### config.mk
export PLATFORM = ihp-sg13g2
export DESIGN_NAME = uart_tx_serializer_flat
export DESIGN_NICKNAME = d
export VERILOG_FILES = /design/src/rtl/uart_tx_serializer_if.sv /design/src/rtl/uart_tx_serializer.sv /design/src/flat_wrapper.sv
export SDC_FILE = /design/constraint.sdc
export NUM_CORES = 1
export LEC_CHECK = 0
export BUFFER_PORTS_ARGS = -buffer_cell sg13g2_buf_2
export CORE_UTILIZATION = 55
export CTS_CLUSTER_DIAMETER = 60
export DETAILED_ROUTE_END_ITERATION = 7
export PLACE_DENSITY = 0.8
export SYNTH_ARGS = -nofsm -noshare
export SYNTH_HDL_FRONTEND = slang
export SYNTH_SLANG_ARGS = --single-unit
### constraint.sdc
create_clock -name clk -period 1.32 [get_ports clk]
set_input_delay 0.198 -clock clk [delete_from_list [all_inputs] [get_ports clk]]
set_output_delay 0.198 -clock clk [all_outputs]
set_load 0.02 [all_outputs]
### src/rtl/uart_tx_serializer_if.sv
// -----------------------------------------------------------------------------
// uart_tx_serializer_if
// Byte handshake between the word-to-byte TX buffer (master) and the UART
// serializer (slave).
//   tx_data        : byte to transmit                 (master -> slave)
//   tx_data_valid  : one-cycle strobe, taken when idle (master -> slave)
//   uart_tx_busy   : frame in progress                 (slave -> master)
//   uart_tx_done   : one-cycle end-of-frame pulse      (slave -> master)
// -----------------------------------------------------------------------------
interface uart_tx_serializer_if;
   logic [7:0] tx_data;
   logic       tx_data_valid;
   logic       uart_tx_busy;
   logic       uart_tx_done;

   modport master (
      output tx_data,
      output tx_data_valid,
      input  uart_tx_busy,
      input  uart_tx_done
   );

   modport slave (
      input  tx_data,
      input  tx_data_valid,
      output uart_tx_busy,
      output uart_tx_done
   );
endinterface

### src/rtl/uart_tx_serializer.sv
// -----------------------------------------------------------------------------
// uart_tx_serializer
// 8N1 asynchronous serial transmitter, LSB first. Accepts one byte per
// tx_data_valid strobe while idle and shifts it out on txd, one bit every
// CLKS_PER_BIT clocks. All outputs are registered.
//
// Ports:
//   clk    : system clock, rising edge
//   rst    : asynchronous active-high reset
//   tx_if  : slave side of uart_tx_serializer_if (tx_data, tx_data_valid,
//            uart_tx_busy, uart_tx_done)
//   txd    : serial line, idle high
//
// Build option:
//   UART_TX_PARITY_EN : when defined, a parity bit is inserted between the
//                       data bits and the stop bit (even parity, or odd when
//                       PARITY_ODD = 1), giving an 11-bit frame.
// -----------------------------------------------------------------------------
module uart_tx_serializer #(
   parameter int CLK_FREQ     = 50_000_000,
   parameter int BAUD_RATE    = 115_200,
   parameter int CLKS_PER_BIT = CLK_FREQ / BAUD_RATE
`ifdef UART_TX_PARITY_EN
   ,
   parameter bit PARITY_ODD   = 1'b0
`endif
) (
   input  logic                       clk,
   input  logic                       rst,
   uart_tx_serializer_if.slave        tx_if,
   output logic                       txd
);

   // Guard keeps the counter at least one bit wide for degenerate settings.
   localparam int BW = (CLKS_PER_BIT > 1) ? $clog2(CLKS_PER_BIT) : 1;
   localparam logic [BW-1:0] BAUD_LAST = BW'(CLKS_PER_BIT - 1);

   typedef enum logic [2:0] {
      IDLE,
      START,
      DATA,
`ifdef UART_TX_PARITY_EN
      PARITY,
`endif
      STOP
   } state_t;

   state_t        state_reg,  state_next;
   logic [BW-1:0] baud_reg,   baud_next;
   logic [2:0]    bit_reg,    bit_next;
   logic [7:0]    shift_reg,  shift_next;
   logic          txd_reg,    txd_next;
   logic          busy_reg,   busy_next;
   logic          done_reg,   done_next;
   logic          baud_last;

   always_ff @(posedge clk or posedge rst) begin
      if (rst) begin
         state_reg <= IDLE;
         baud_reg  <= '0;
         bit_reg   <= '0;
         shift_reg <= '0;
         txd_reg   <= 1'b1;
         busy_reg  <= 1'b0;
         done_reg  <= 1'b0;
      end else begin
         state_reg <= state_next;
         baud_reg  <= baud_next;
         bit_reg   <= bit_next;
         shift_reg <= shift_next;
         txd_reg   <= txd_next;
         busy_reg  <= busy_next;
         done_reg  <= done_next;
      end
   end

   assign baud_last = (baud_reg == BAUD_LAST);

   // Next-state logic. txd/busy/done are computed one cycle ahead so that the
   // registered outputs line up exactly with the state they describe.
   always_comb begin
      state_next = state_reg;
      baud_next  = baud_reg;
      bit_next   = bit_reg;
      shift_next = shift_reg;
      txd_next   = txd_reg;
      busy_next  = busy_reg;
      done_next  = 1'b0;

      // Every non-idle state uses the same baud tick.
      if (state_reg != IDLE) begin
         baud_next = baud_last ? '0 : baud_reg + BW'(1);
      end

      case (state_reg)
         IDLE: begin
            txd_next  = 1'b1;
            busy_next = 1'b0;
            if (tx_if.tx_data_valid) begin
               shift_next = tx_if.tx_data;
               state_next = START;
               busy_next  = 1'b1;
               txd_next   = 1'b0;
               baud_next  = '0;
            end
         end
         START: begin
            if (baud_last) begin
               state_next = DATA;
               bit_next   = 3'd0;
               txd_next   = shift_reg[0];
            end
         end
         DATA: begin
            if (baud_last) begin
               if (bit_reg == 3'd7) begin
`ifdef UART_TX_PARITY_EN
                  state_next = PARITY;
                  txd_next   = (^shift_reg) ^ PARITY_ODD;
`else
                  state_next = STOP;
                  txd_next   = 1'b1;
`endif
                  bit_next   = 3'd0;
               end else begin
                  bit_next = bit_reg + 3'd1;
                  txd_next = shift_reg[bit_reg + 3'd1];
               end
            end
         end
`ifdef UART_TX_PARITY_EN
         PARITY: begin
            if (baud_last) begin
               state_next = STOP;
               txd_next   = 1'b1;
            end
         end
`endif
         STOP: begin
            if (baud_last) begin
               // done is visible on the first idle cycle, the same edge busy drops.
               state_next = IDLE;
               busy_next  = 1'b0;
               done_next  = 1'b1;
               txd_next   = 1'b1;
            end
         end
         default: begin
            state_next = IDLE;
            txd_next   = 1'b1;
            busy_next  = 1'b0;
         end
      endcase
   end

   assign txd                = txd_reg;
   assign tx_if.uart_tx_busy = busy_reg;
   assign tx_if.uart_tx_done = done_reg;

endmodule

### src/flat_wrapper.sv
// flat-port wrapper written by rule: the top's interface ports become plain ports
module uart_tx_serializer_flat 
#(
   parameter int CLK_FREQ     = 50_000_000,
   parameter int BAUD_RATE    = 115_200,
   parameter int CLKS_PER_BIT = CLK_FREQ / BAUD_RATE

)
  (clk, rst, txd, tx_if_tx_data, tx_if_tx_data_valid, tx_if_uart_tx_busy, tx_if_uart_tx_done);
  uart_tx_serializer_if tx_if_i ();
  input  logic clk;
  input  logic rst;
  output logic txd;
  input wire logic [$bits(tx_if_i.tx_data)-1:0] tx_if_tx_data;
  input wire logic [$bits(tx_if_i.tx_data_valid)-1:0] tx_if_tx_data_valid;
  output wire logic [$bits(tx_if_i.uart_tx_busy)-1:0] tx_if_uart_tx_busy;
  output wire logic [$bits(tx_if_i.uart_tx_done)-1:0] tx_if_uart_tx_done;
  assign tx_if_i.tx_data = tx_if_tx_data;
  assign tx_if_i.tx_data_valid = tx_if_tx_data_valid;
  assign tx_if_uart_tx_busy = tx_if_i.uart_tx_busy;
  assign tx_if_uart_tx_done = tx_if_i.uart_tx_done;
  uart_tx_serializer #(.CLK_FREQ(CLK_FREQ), .BAUD_RATE(BAUD_RATE), .CLKS_PER_BIT(CLKS_PER_BIT)) u_core (.clk(clk), .rst(rst), .tx_if(tx_if_i), .txd(txd));
endmodule
==> results.toml, run 1 <==
[run_status]
status = "finished clean"

[critical_path]
r2r_start = "u_core.baud_reg[7]"
start_kind = "flop"
end_kind = "flop"
crit_chain = "nand3b_1 > nor4_2 > buf_1 > a22oi_1 > o21ai_1"
crit_type = "flop to flop"
cp-startpoint = "u_core.baud_reg[7]"
r2r_end = "u_core.bit_reg[1]"
rrSetupSlack_ps = 170
worst_path_max_delay_cell = "nor4_2"
reg2regPathDepth = 5
cp_max_fo = 6
endpoint = "u_core.bit_reg[1]"
slowest_delay_ps = 240
worstPathArrival_ps = 1220
crit_required_ps = 1390

[placed_design]
place_congestion = 0.475
dp_hpwl_mm = 2.76
dp_worst_setup_slack_ps = 211
port_buffers = 13

[floorplan]
die_height_um = 99.7
chipWidth_um = 99.7
coreArea_um2 = 3890
pin_count = 14
initial_core_util_pct = 59.2
taps = 0
fp-row-count = 16
die_area_um2 = 9950

[routing]
dr_wl_metal3_mm = 1.64
vias_per_cell = 6.53
vias = 1018
detail-route-antenna-nets = 0
wl_per_cell_um = 23.9
routed_wl_mm = 3.72
drcViolationCount = 0
drt-metal2-wl_mm = 1.95
wl_metal4_um = 131
drt-pass1-iter-count = 4
drt_iter0_drc = 130

[final_layout]
fillers = 198
fin_util_pct = 64.9
area_delta_synth_final_pct = 9.53
largest_reg_flops = 9
seqCellArea_um2 = 1220
multi_input_area_um2 = 989
drive_gt1_share_pct = 17.9
final_cell_mix = "dfrbpq_1, buf_2, o21ai_1"
final_nets = 166
final_common_cell = "dfrbpq_1"
antenna_cells = 0

[pwr]
switching_share_pct = 19.4
intPower_mw = 1.38
seqPwrFrac_pct = 73.9
pwr-share-comb_pct = 12.2
p_switching_mw = 0.333
p_per_area_nw_per_um2 = 681
vdd_ir_drop_max_mv = 5.90
clkPwrFrac_pct = 13.9
leakage_nw = 97.7

[clock_network]
cts_setup_buffers = 0
cts_hold_buf = 0
ctsRootBufferMaster = "buf_2"
cts_buffer_depth = 2
clkLatencyLatePin_ps = 210
cts_buffers = 5
ctsResizeCount = 0
clock-sinks = 25
cts.clk_slew.worst_paths_ps = 80
cts_htree_levels = 2
cts_tree = "done"

[synthesis]
ys.flop_type = "dfrbpq_1"
synth_seq_cells = 25
synth.cell_area_um2 = 2300
synth.avg_cell_area_um2 = 17.9
syn-instance-count = 129
synth.net_count = 140
synth_cell_types = 27
ys_top_cells_by_area = "dfrbpq_1, mux2_1, o21ai_1"
ys_seq_area_share_pct = 53.2
yosysWarnings = 1
synth_top_area_cell = "dfrbpq_1"
synth_top_area_share_pct = 53.2

[timing]
tns_ps = 0
slew_headroom_pct = 89.9
rsz0062_at_grt = "no"
drv_fanout = 0
setup-violations-final = 0
tightestPinTransition_ps = 254
max_freq_mhz = 869
final.period_utilization_pct = 87.2
fin_skew_ps = 13.1
worst_slack_ps = 169
drv_slew = 0
hold_viol = 0
fin_crit_ps = 1150

[flow_run]
maxCapViolCount = 0

[global_routing]
grt.total_usage_pct = 5.91
grt_max_degree = 9
grt_pass1_vias = 1082
antenna_found_initial = 0
global_route.overflow_total = 0
grt_pass1_wl_mm = 6.36

[worst_hold_path]
min_path_cells = 2
worstHoldPathType = "primary input to flop"
==> logic make-up after synthesis <==
| logic type | Yosys count | synth area share [%] |
|---|---|---|
| compound gates | 35 | 15.4 |
| xor+xnor | 3 | 1.89 |
| buf+inv | 14 | 3.94 |
| flops | 25 | 53.2 |
| mux | 9 | 7.95 |
| simple gates | 43 | 17.6 |
==> power groups by stage <==
stage | Combinational (mW) | Clock (mW) | Sequential (mW)
4_1_cts | 0.211 | 0.241 | 1.27
2_1_floorplan | 0.158 | 0 | 1.27
6_report | 0.209 | 0.240 | 1.27
3_3_place_gp | 0.202 | 0 | 1.28
3_5_place_dp | 0.204 | 0 | 1.29
5_1_grt | 0.237 | 0.272 | 1.28
==> critical path, delay by kind of cell (launching register included) <==
family / cells / cell delay [ps]
AO/OA/AOI/OAI: 2 / 190
flip-flops: 1 / 230
buffers and inverters: 1 / 180
AND/OR/NAND/NOR: 2 / 420
==> final cells by class <==
class	count	share of cell area [%]
clock buffers	5	1.80
flip-flops and latches	25	48.5
repair buffers	23	7.69
multi-input cells	90	39.2
clock inverters	3	0.647
inverters	10	2.16
==> how the worst min path moves through the flow <==
stage                         startpoint                         to  slack, ps
2_1_floorplan         u_core.baud_reg[7]         u_core.baud_reg[7]        280
3_3_place_gp   u_core.tx_if.uart_tx_busy  u_core.tx_if.uart_tx_busy        290
3_5_place_dp   u_core.tx_if.uart_tx_busy  u_core.tx_if.uart_tx_busy        300
4_1_cts                 tx_if_tx_data[2]        u_core.shift_reg[2]        170
5_1_grt                 tx_if_tx_data[6]        u_core.shift_reg[6]        150
6_report                tx_if_tx_data[6]        u_core.shift_reg[6]        170
==> Yosys cell counts, types with 3 or more instances <==
cell / number
buf_1: 3
a21o_1: 8
nor2_2: 3
dfrbpq_1: 25
inv_1: 10
nand4_1: 3
a21oi_1: 10
mux2_1: 8
nor3_1: 11
nand2_1: 12
nor2_1: 3
o21ai_1: 14
==> layer usage <==
metal / vias up / global-route usage, % / part of all wire (%)
Metal1: 524 / - / -
Metal2: 459 / 14.9 / 52
Metal3: 35 / 9.39 / 44
Metal4: 0 / 0 / 3.5
Metal5: - / 0 / 0
==> per-stage QoR <==
step	power [mW]	cells	cell area [um^2]	hold slack, ps
2_1_floorplan	1.43	129	2300	284
3_3_place_gp	1.48	148	2460	294
3_5_place_dp	1.49	148	2460	297
4_1_cts	1.72	156	2520	171
5_1_grt	1.79	156	2520	148
6_report	1.72	156	2520	172
Note: power is estimated with default switching activity, not from simulation.
==> inputs of run 2 (changes only) <==
- ABC_AREA: unset -> 1
==> results.toml, run 2 <==
[critical_path]
slowest_delay_ps = 250
r2r_start = "u_core.baud_reg[0]"
endpoint = "u_core.bit_reg[1]"
end_kind = "flop"
crit_required_ps = 1410
cp_max_fo = 5
cpMostUsedCell = "a21oi_1"
rrSetupSlack_ps = 310
start_kind = "flop"
r2r_end = "u_core.bit_reg[1]"
crit_type = "flop to flop"
crit_chain = "nor2b_2 > nand3_1 > inv_1 > nand2_1 > a21oi_1 > a21oi_1"
worst_path_max_delay_cell = "dfrbpq_1"
reg2regPathDepth = 6
cp-startpoint = "u_core.baud_reg[0]"
worstPathArrival_ps = 1100

[floorplan]
taps = 0
initial_core_util_pct = 59.8
fp-row-count = 16
pin_count = 14
die_area_um2 = 10100
chipWidth_um = 100
coreArea_um2 = 3920
die_height_um = 100

[routing]
drcViolationCount = 0
dr_wl_metal3_mm = 1.28
wl_per_cell_um = 20.0
drt-pass1-iter-count = 4
vias_per_cell = 5.51
wl_metal4_um = 235
routed_wl_mm = 3.56
vias = 981
drt_iter0_drc = 63
detail-route-antenna-nets = 0
drt-metal2-wl_mm = 2.03

[placed_design]
place_congestion = 0.436
dp_hpwl_mm = 2.92
port_buffers = 13

[worst_hold_path]
worstHoldPathType = "primary input to flop"

[global_routing]
global_route.overflow_total = 0
grt_pass1_wl_mm = 5.86
grt_pass1_vias = 972
grt.total_usage_pct = 5.64
grt_max_degree = 9
antenna_found_initial = 0

[timing]
max_freq_mhz = 991
tightestPinTransition_ps = 197
fin_crit_ps = 1010
drv_fanout = 0
hold_viol = 0
tns_ps = 0
rsz0062_at_grt = "no"
setup-violations-final = 0
slew_headroom_pct = 92.1
final.period_utilization_pct = 76.5
drv_slew = 0
fin_skew_ps = 2.91

[final_layout]
drive_gt1_share_pct = 24.7
final_cell_mix = "dfrbpq_1, nand2_1, inv_1, nor2_1, buf_2"
largest_reg_flops = 9
antenna_cells = 0
final_nets = 188
fillers = 202
area_delta_synth_final_pct = 8.67
final_common_cell = "dfrbpq_1"

[synthesis]
ys_top_cells_by_count = "dfrbpq_1, nand2_1, nor2_1"
ys.flop_type = "dfrbpq_1"
ys_top_cells_by_area = "dfrbpq_1, nand2_1, a21oi_1"
yosysMostFrequentCell = "dfrbpq_1"
ys_seq_area_share_pct = 52.2
synth_top_area_share_pct = 52.2
syn-instance-count = 153
synth.net_count = 164
synth.avg_cell_area_um2 = 15.3
synth_top_area_cell = "dfrbpq_1"
synth_cell_types = 21
synth.cell_area_um2 = 2340
yosysWarnings = 1
synth_seq_cells = 25

[pwr]
vdd_ir_drop_max_mv = 3.85
p_per_area_nw_per_um2 = 479
leakage_nw = 98.2
finalPower_mw = 1.22

[clock_network]
cts_hold_buf = 0
cts_setup_buffers = 0
cts_buffers = 5
cts.clk_slew.worst_paths_ps = 70
cts_buffer_depth = 2
cts_tree = "done"
cts_htree_levels = 2
clkLatencyLatePin_ps = 200
ctsResizeCount = 0
clock-sinks = 25
ctsRootBufferMaster = "buf_2"

[flow_run]
maxCapViolCount = 0

[run_status]
status = "finished clean"
run 2: cell type report:
cell class / count / area (um^2) / area share [%]
clock buffer: 5 / 45.4 / 1.78
clock inverter: 3 / 16.3 / 0.641
inverter: 23 / 151 / 5.91
multi-input combinational: 104 / 954 / 37.5
sequential: 25 / 1220 / 48.1
timing repair buffer: 18 / 156 / 6.13
run 2: worst min-delay path by stage:
stage,start,endpoint,depth (start not counted)
floorplan,u_core.shift_reg[1],u_core.shift_reg[1],2
global placement,u_core.shift_reg[5],u_core.shift_reg[5],2
detailed placement,u_core.shift_reg[7],u_core.shift_reg[7],2
CTS,tx_if_tx_data[1],u_core.shift_reg[1],3
global route,tx_if_tx_data[1],u_core.shift_reg[1],3
finish,tx_if_tx_data[3],u_core.shift_reg[3],3
run 2: metrics by stage:
stage | area (um^2) | utilization [%] | setup slack, ps | instances | hold WS, ps
2_1_floorplan | 2340 | - | 470 | 153 | 269
3_3_place_gp | 2490 | 63.4 | 333 | 170 | 283
3_5_place_dp | 2490 | 63.4 | 313 | 170 | 289
4_1_cts | 2550 | 65.0 | 291 | 178 | 154
5_1_grt | 2550 | 65.0 | 199 | 178 | 136
6_report | 2550 | 65.0 | 311 | 178 | 168
run 2: kinds of logic (layout without fill, tap and decap cells):
family                    count (synthesis)  after routing  synth area share, %
and+or+nand+nor                          72             72                 26.6
xor gates and xnor gates                  4              4                 2.48
muxes                                     2              2                 1.55
AOI/OAI and AO/OA                        26             26                 10.1
buffers and inverters                    24             49                 7.04
DFF                                      25             25                 52.2
run 2: metal layers:
metal	vias to the layer above	share of wire, %	track usage, %
Metal3	36	36	7.91
Metal5	-	0.39	0
Metal1	547	-	-
Metal4	2	6.6	0.199
Metal2	396	57	15.4
run 2: report_power, final:
part           total [mW]  internal, mW  switching, mW
registers           0.961         0.961              0
logic              0.0215       0.00914         0.0123
clock network       0.238        0.0829          0.155
total                1.22          1.05          0.167
run 2: worst max-delay path: cells and delay by family, from the launching register on:
family	cells	cell delay (ps)
compound gates	2	150
buf+inv	1	100
flops	1	250
simple gates	3	390
==> inputs of run 3 (changes only) <==
- clock period: 1.32 -> 1 ns (I/O delays scaled with it)
==> results.toml, run 3 (synthesis gave the netlist of run 2 again) <==
[pwr]
leakage_nw = 93.0
seqPwrFrac_pct = 78.3
switching_share_pct = 14.2
vdd_ir_drop_max_mv = 6.19
p_per_area_nw_per_um2 = 607
intPower_mw = 1.39
clkPwrFrac_pct = 20.0
finalPower_mw = 1.62
pwr-share-comb_pct = 1.8
p_switching_mw = 0.231

[final_layout]
fillers = 191
final_common_cell = "nand2_1"
final_nets = 199
antenna_cells = 0
final_cell_mix = "nand2_1, inv_1, buf_2, dfrbpq_1, nor2_1"
drive_gt1_share_pct = 30.2
area_delta_synth_final_pct = 14.0
largest_reg_flops = 9
final_area_um2 = 2670

[floorplan]
taps = 0
coreArea_um2 = 3920
die_height_um = 100
chipWidth_um = 100
initial_core_util_pct = 59.8
fp-row-count = 16
pin_count = 14
die_area_um2 = 10100

[flow_run]
maxCapViolCount = 0

[timing]
holdWs_ps = 113
drv_slew = 0
setup-violations-final = 0
rsz0062_at_grt = "yes"
hold_viol = 0
drv_fanout = 0
fin_skew_ps = 10.8
slew_headroom_pct = 91.1
max_freq_mhz = 1040
fin_crit_ps = 960
tightestPinTransition_ps = 223
final.period_utilization_pct = 96.0

[global_routing]
grt.total_usage_pct = 5.93
grt_pass1_vias = 1082
global_route.overflow_total = 0
antenna_found_initial = 0
grt_pass1_wl_mm = 6.40
grt_max_degree = 9

[clock_network]
cts.clk_slew.worst_paths_ps = 80
clkLatencyLatePin_ps = 210
clock-sinks = 25
ctsRootBufferMaster = "buf_2"
cts_htree_levels = 2
cts_buffer_depth = 2
cts_buffers = 5
cts_tree = "done"

[worst_hold_path]
worstHoldPathType = "primary input to flop"

[run_status]
status = "finished clean"

[routing]
vias = 1068
drt-pass1-iter-count = 4
wl_per_cell_um = 20.4
routed_wl_mm = 3.86
drt_iter0_drc = 82
detail-route-antenna-nets = 0
vias_per_cell = 5.65
drcViolationCount = 0

[critical_path]
crit_type = "flop to flop"
start_kind = "flop"
end_kind = "flop"
cp_max_fo = 4
worstPathArrival_ps = 1060
crit_required_ps = 1100

[placed_design]
port_buffers = 13
place_congestion = 0.436
placed_cell_area_um2 = 2510
dp_hpwl_mm = 2.91
run 3: changes by cell type in the layout (fill, tap and decap cells not counted):
| cell | previous run | this run |
|---|---|---|
| dfrbpq_1 | 25 | 19 |
| inv_1 | 20 | 19 |
| nor2_2 | 6 | 8 |
| nand2_2 | 10 | 11 |
| nand2_1 | 22 | 21 |
| buf_4 | 0 | 2 |
| inv_2 | 2 | 3 |
| nor2_1 | 20 | 18 |
| nor3_2 | 1 | 2 |
| dfrbpq_2 | 0 | 6 |
| nor3_1 | 3 | 2 |
| buf_1 | 4 | 13 |
run 3: power by group through the flow:
stage	registers, mW	clock network (mW)	logic [mW]
floorplan	1.29	0	0.00937
global placement	1.29	0	0.0280
detailed placement	1.29	0	0.0287
CTS	1.27	0.337	0.0289
global route	1.26	0.373	0.0316
finish	1.27	0.324	0.0287
run 3: path summary, 6_finish.rpt:
path	endpoint	slack [ps]	depth (start not counted)	startpoint
setup / recovery	u_core.state_reg[1]	40	10	u_core.baud_reg[2]
setup reg to reg	u_core.state_reg[1]	40	10	u_core.baud_reg[2]
hold reg to reg	u_core.shift_reg[7]	310	2	u_core.shift_reg[7]
min in group asynchronous	u_core.baud_reg[3]	260	2	rst
max in group asynchronous	u_core.bit_reg[2]	440	3	rst
hold / removal	u_core.shift_reg[2]	110	3	tx_if_tx_data[2]
run 3: worst max-delay path, cell delays in order, from the launching register on:
cell and delay (ps):
dfrbpq_1 220, inv_4 40, nand2_2 50, nor2_2 50, nand3_1 80, buf_4 100
nand2_2 50, nand2_2 90, buf_1 90, nor2_2 50, a21oi_1 30
run 3: area by class of cell:
cell class | count | area, um^2 | area share, %
Clock buffer | 5 | 45.4 | 1.70
Clock inverter | 3 | 16.3 | 0.611
Inverter | 23 | 152 | 5.70
Multi-Input combinational cell | 104 | 973 | 36.4
Sequential cell | 25 | 1240 | 46.2
Timing Repair Buffer | 29 | 250 | 9.37
run 3: metal layers:
metal / wire (um) / part of all wire, % / GRT usage (%) / vias to the layer above
Metal1: - / - / - / 569
Metal2: 2320 / 60 / 16.8 / 475
Metal3: 1430 / 37 / 7.87 / 24
Metal4: 105 / 2.7 / 0.249 / 0
Metal5: 0 / 0 / 0 / -
run 3: what timing repair did:
action,in CTS,in global routing
pin swaps,1,5
setup endpoints to repair,2,11
hold buffers,0,0
gates resized for setup,3,8
hold endpoints to repair,0,0
setup buffers,2,6
run 3: per-stage QoR:
| step | TNS, ps | util [%] | instances | setup slack (ps) |
|---|---|---|---|---|
| floorplan | 0 | - | 153 | 150 |
| global placement | 0 | 64.2 | 173 | 44.4 |
| detailed placement | 0 | 64.2 | 173 | 1.07 |
| CTS | 0 | 66.3 | 183 | 8.80 |
| global route | -58.8 | 68.2 | 189 | -28.4 |
| finish | 0 | 68.2 | 189 | 39.6 |
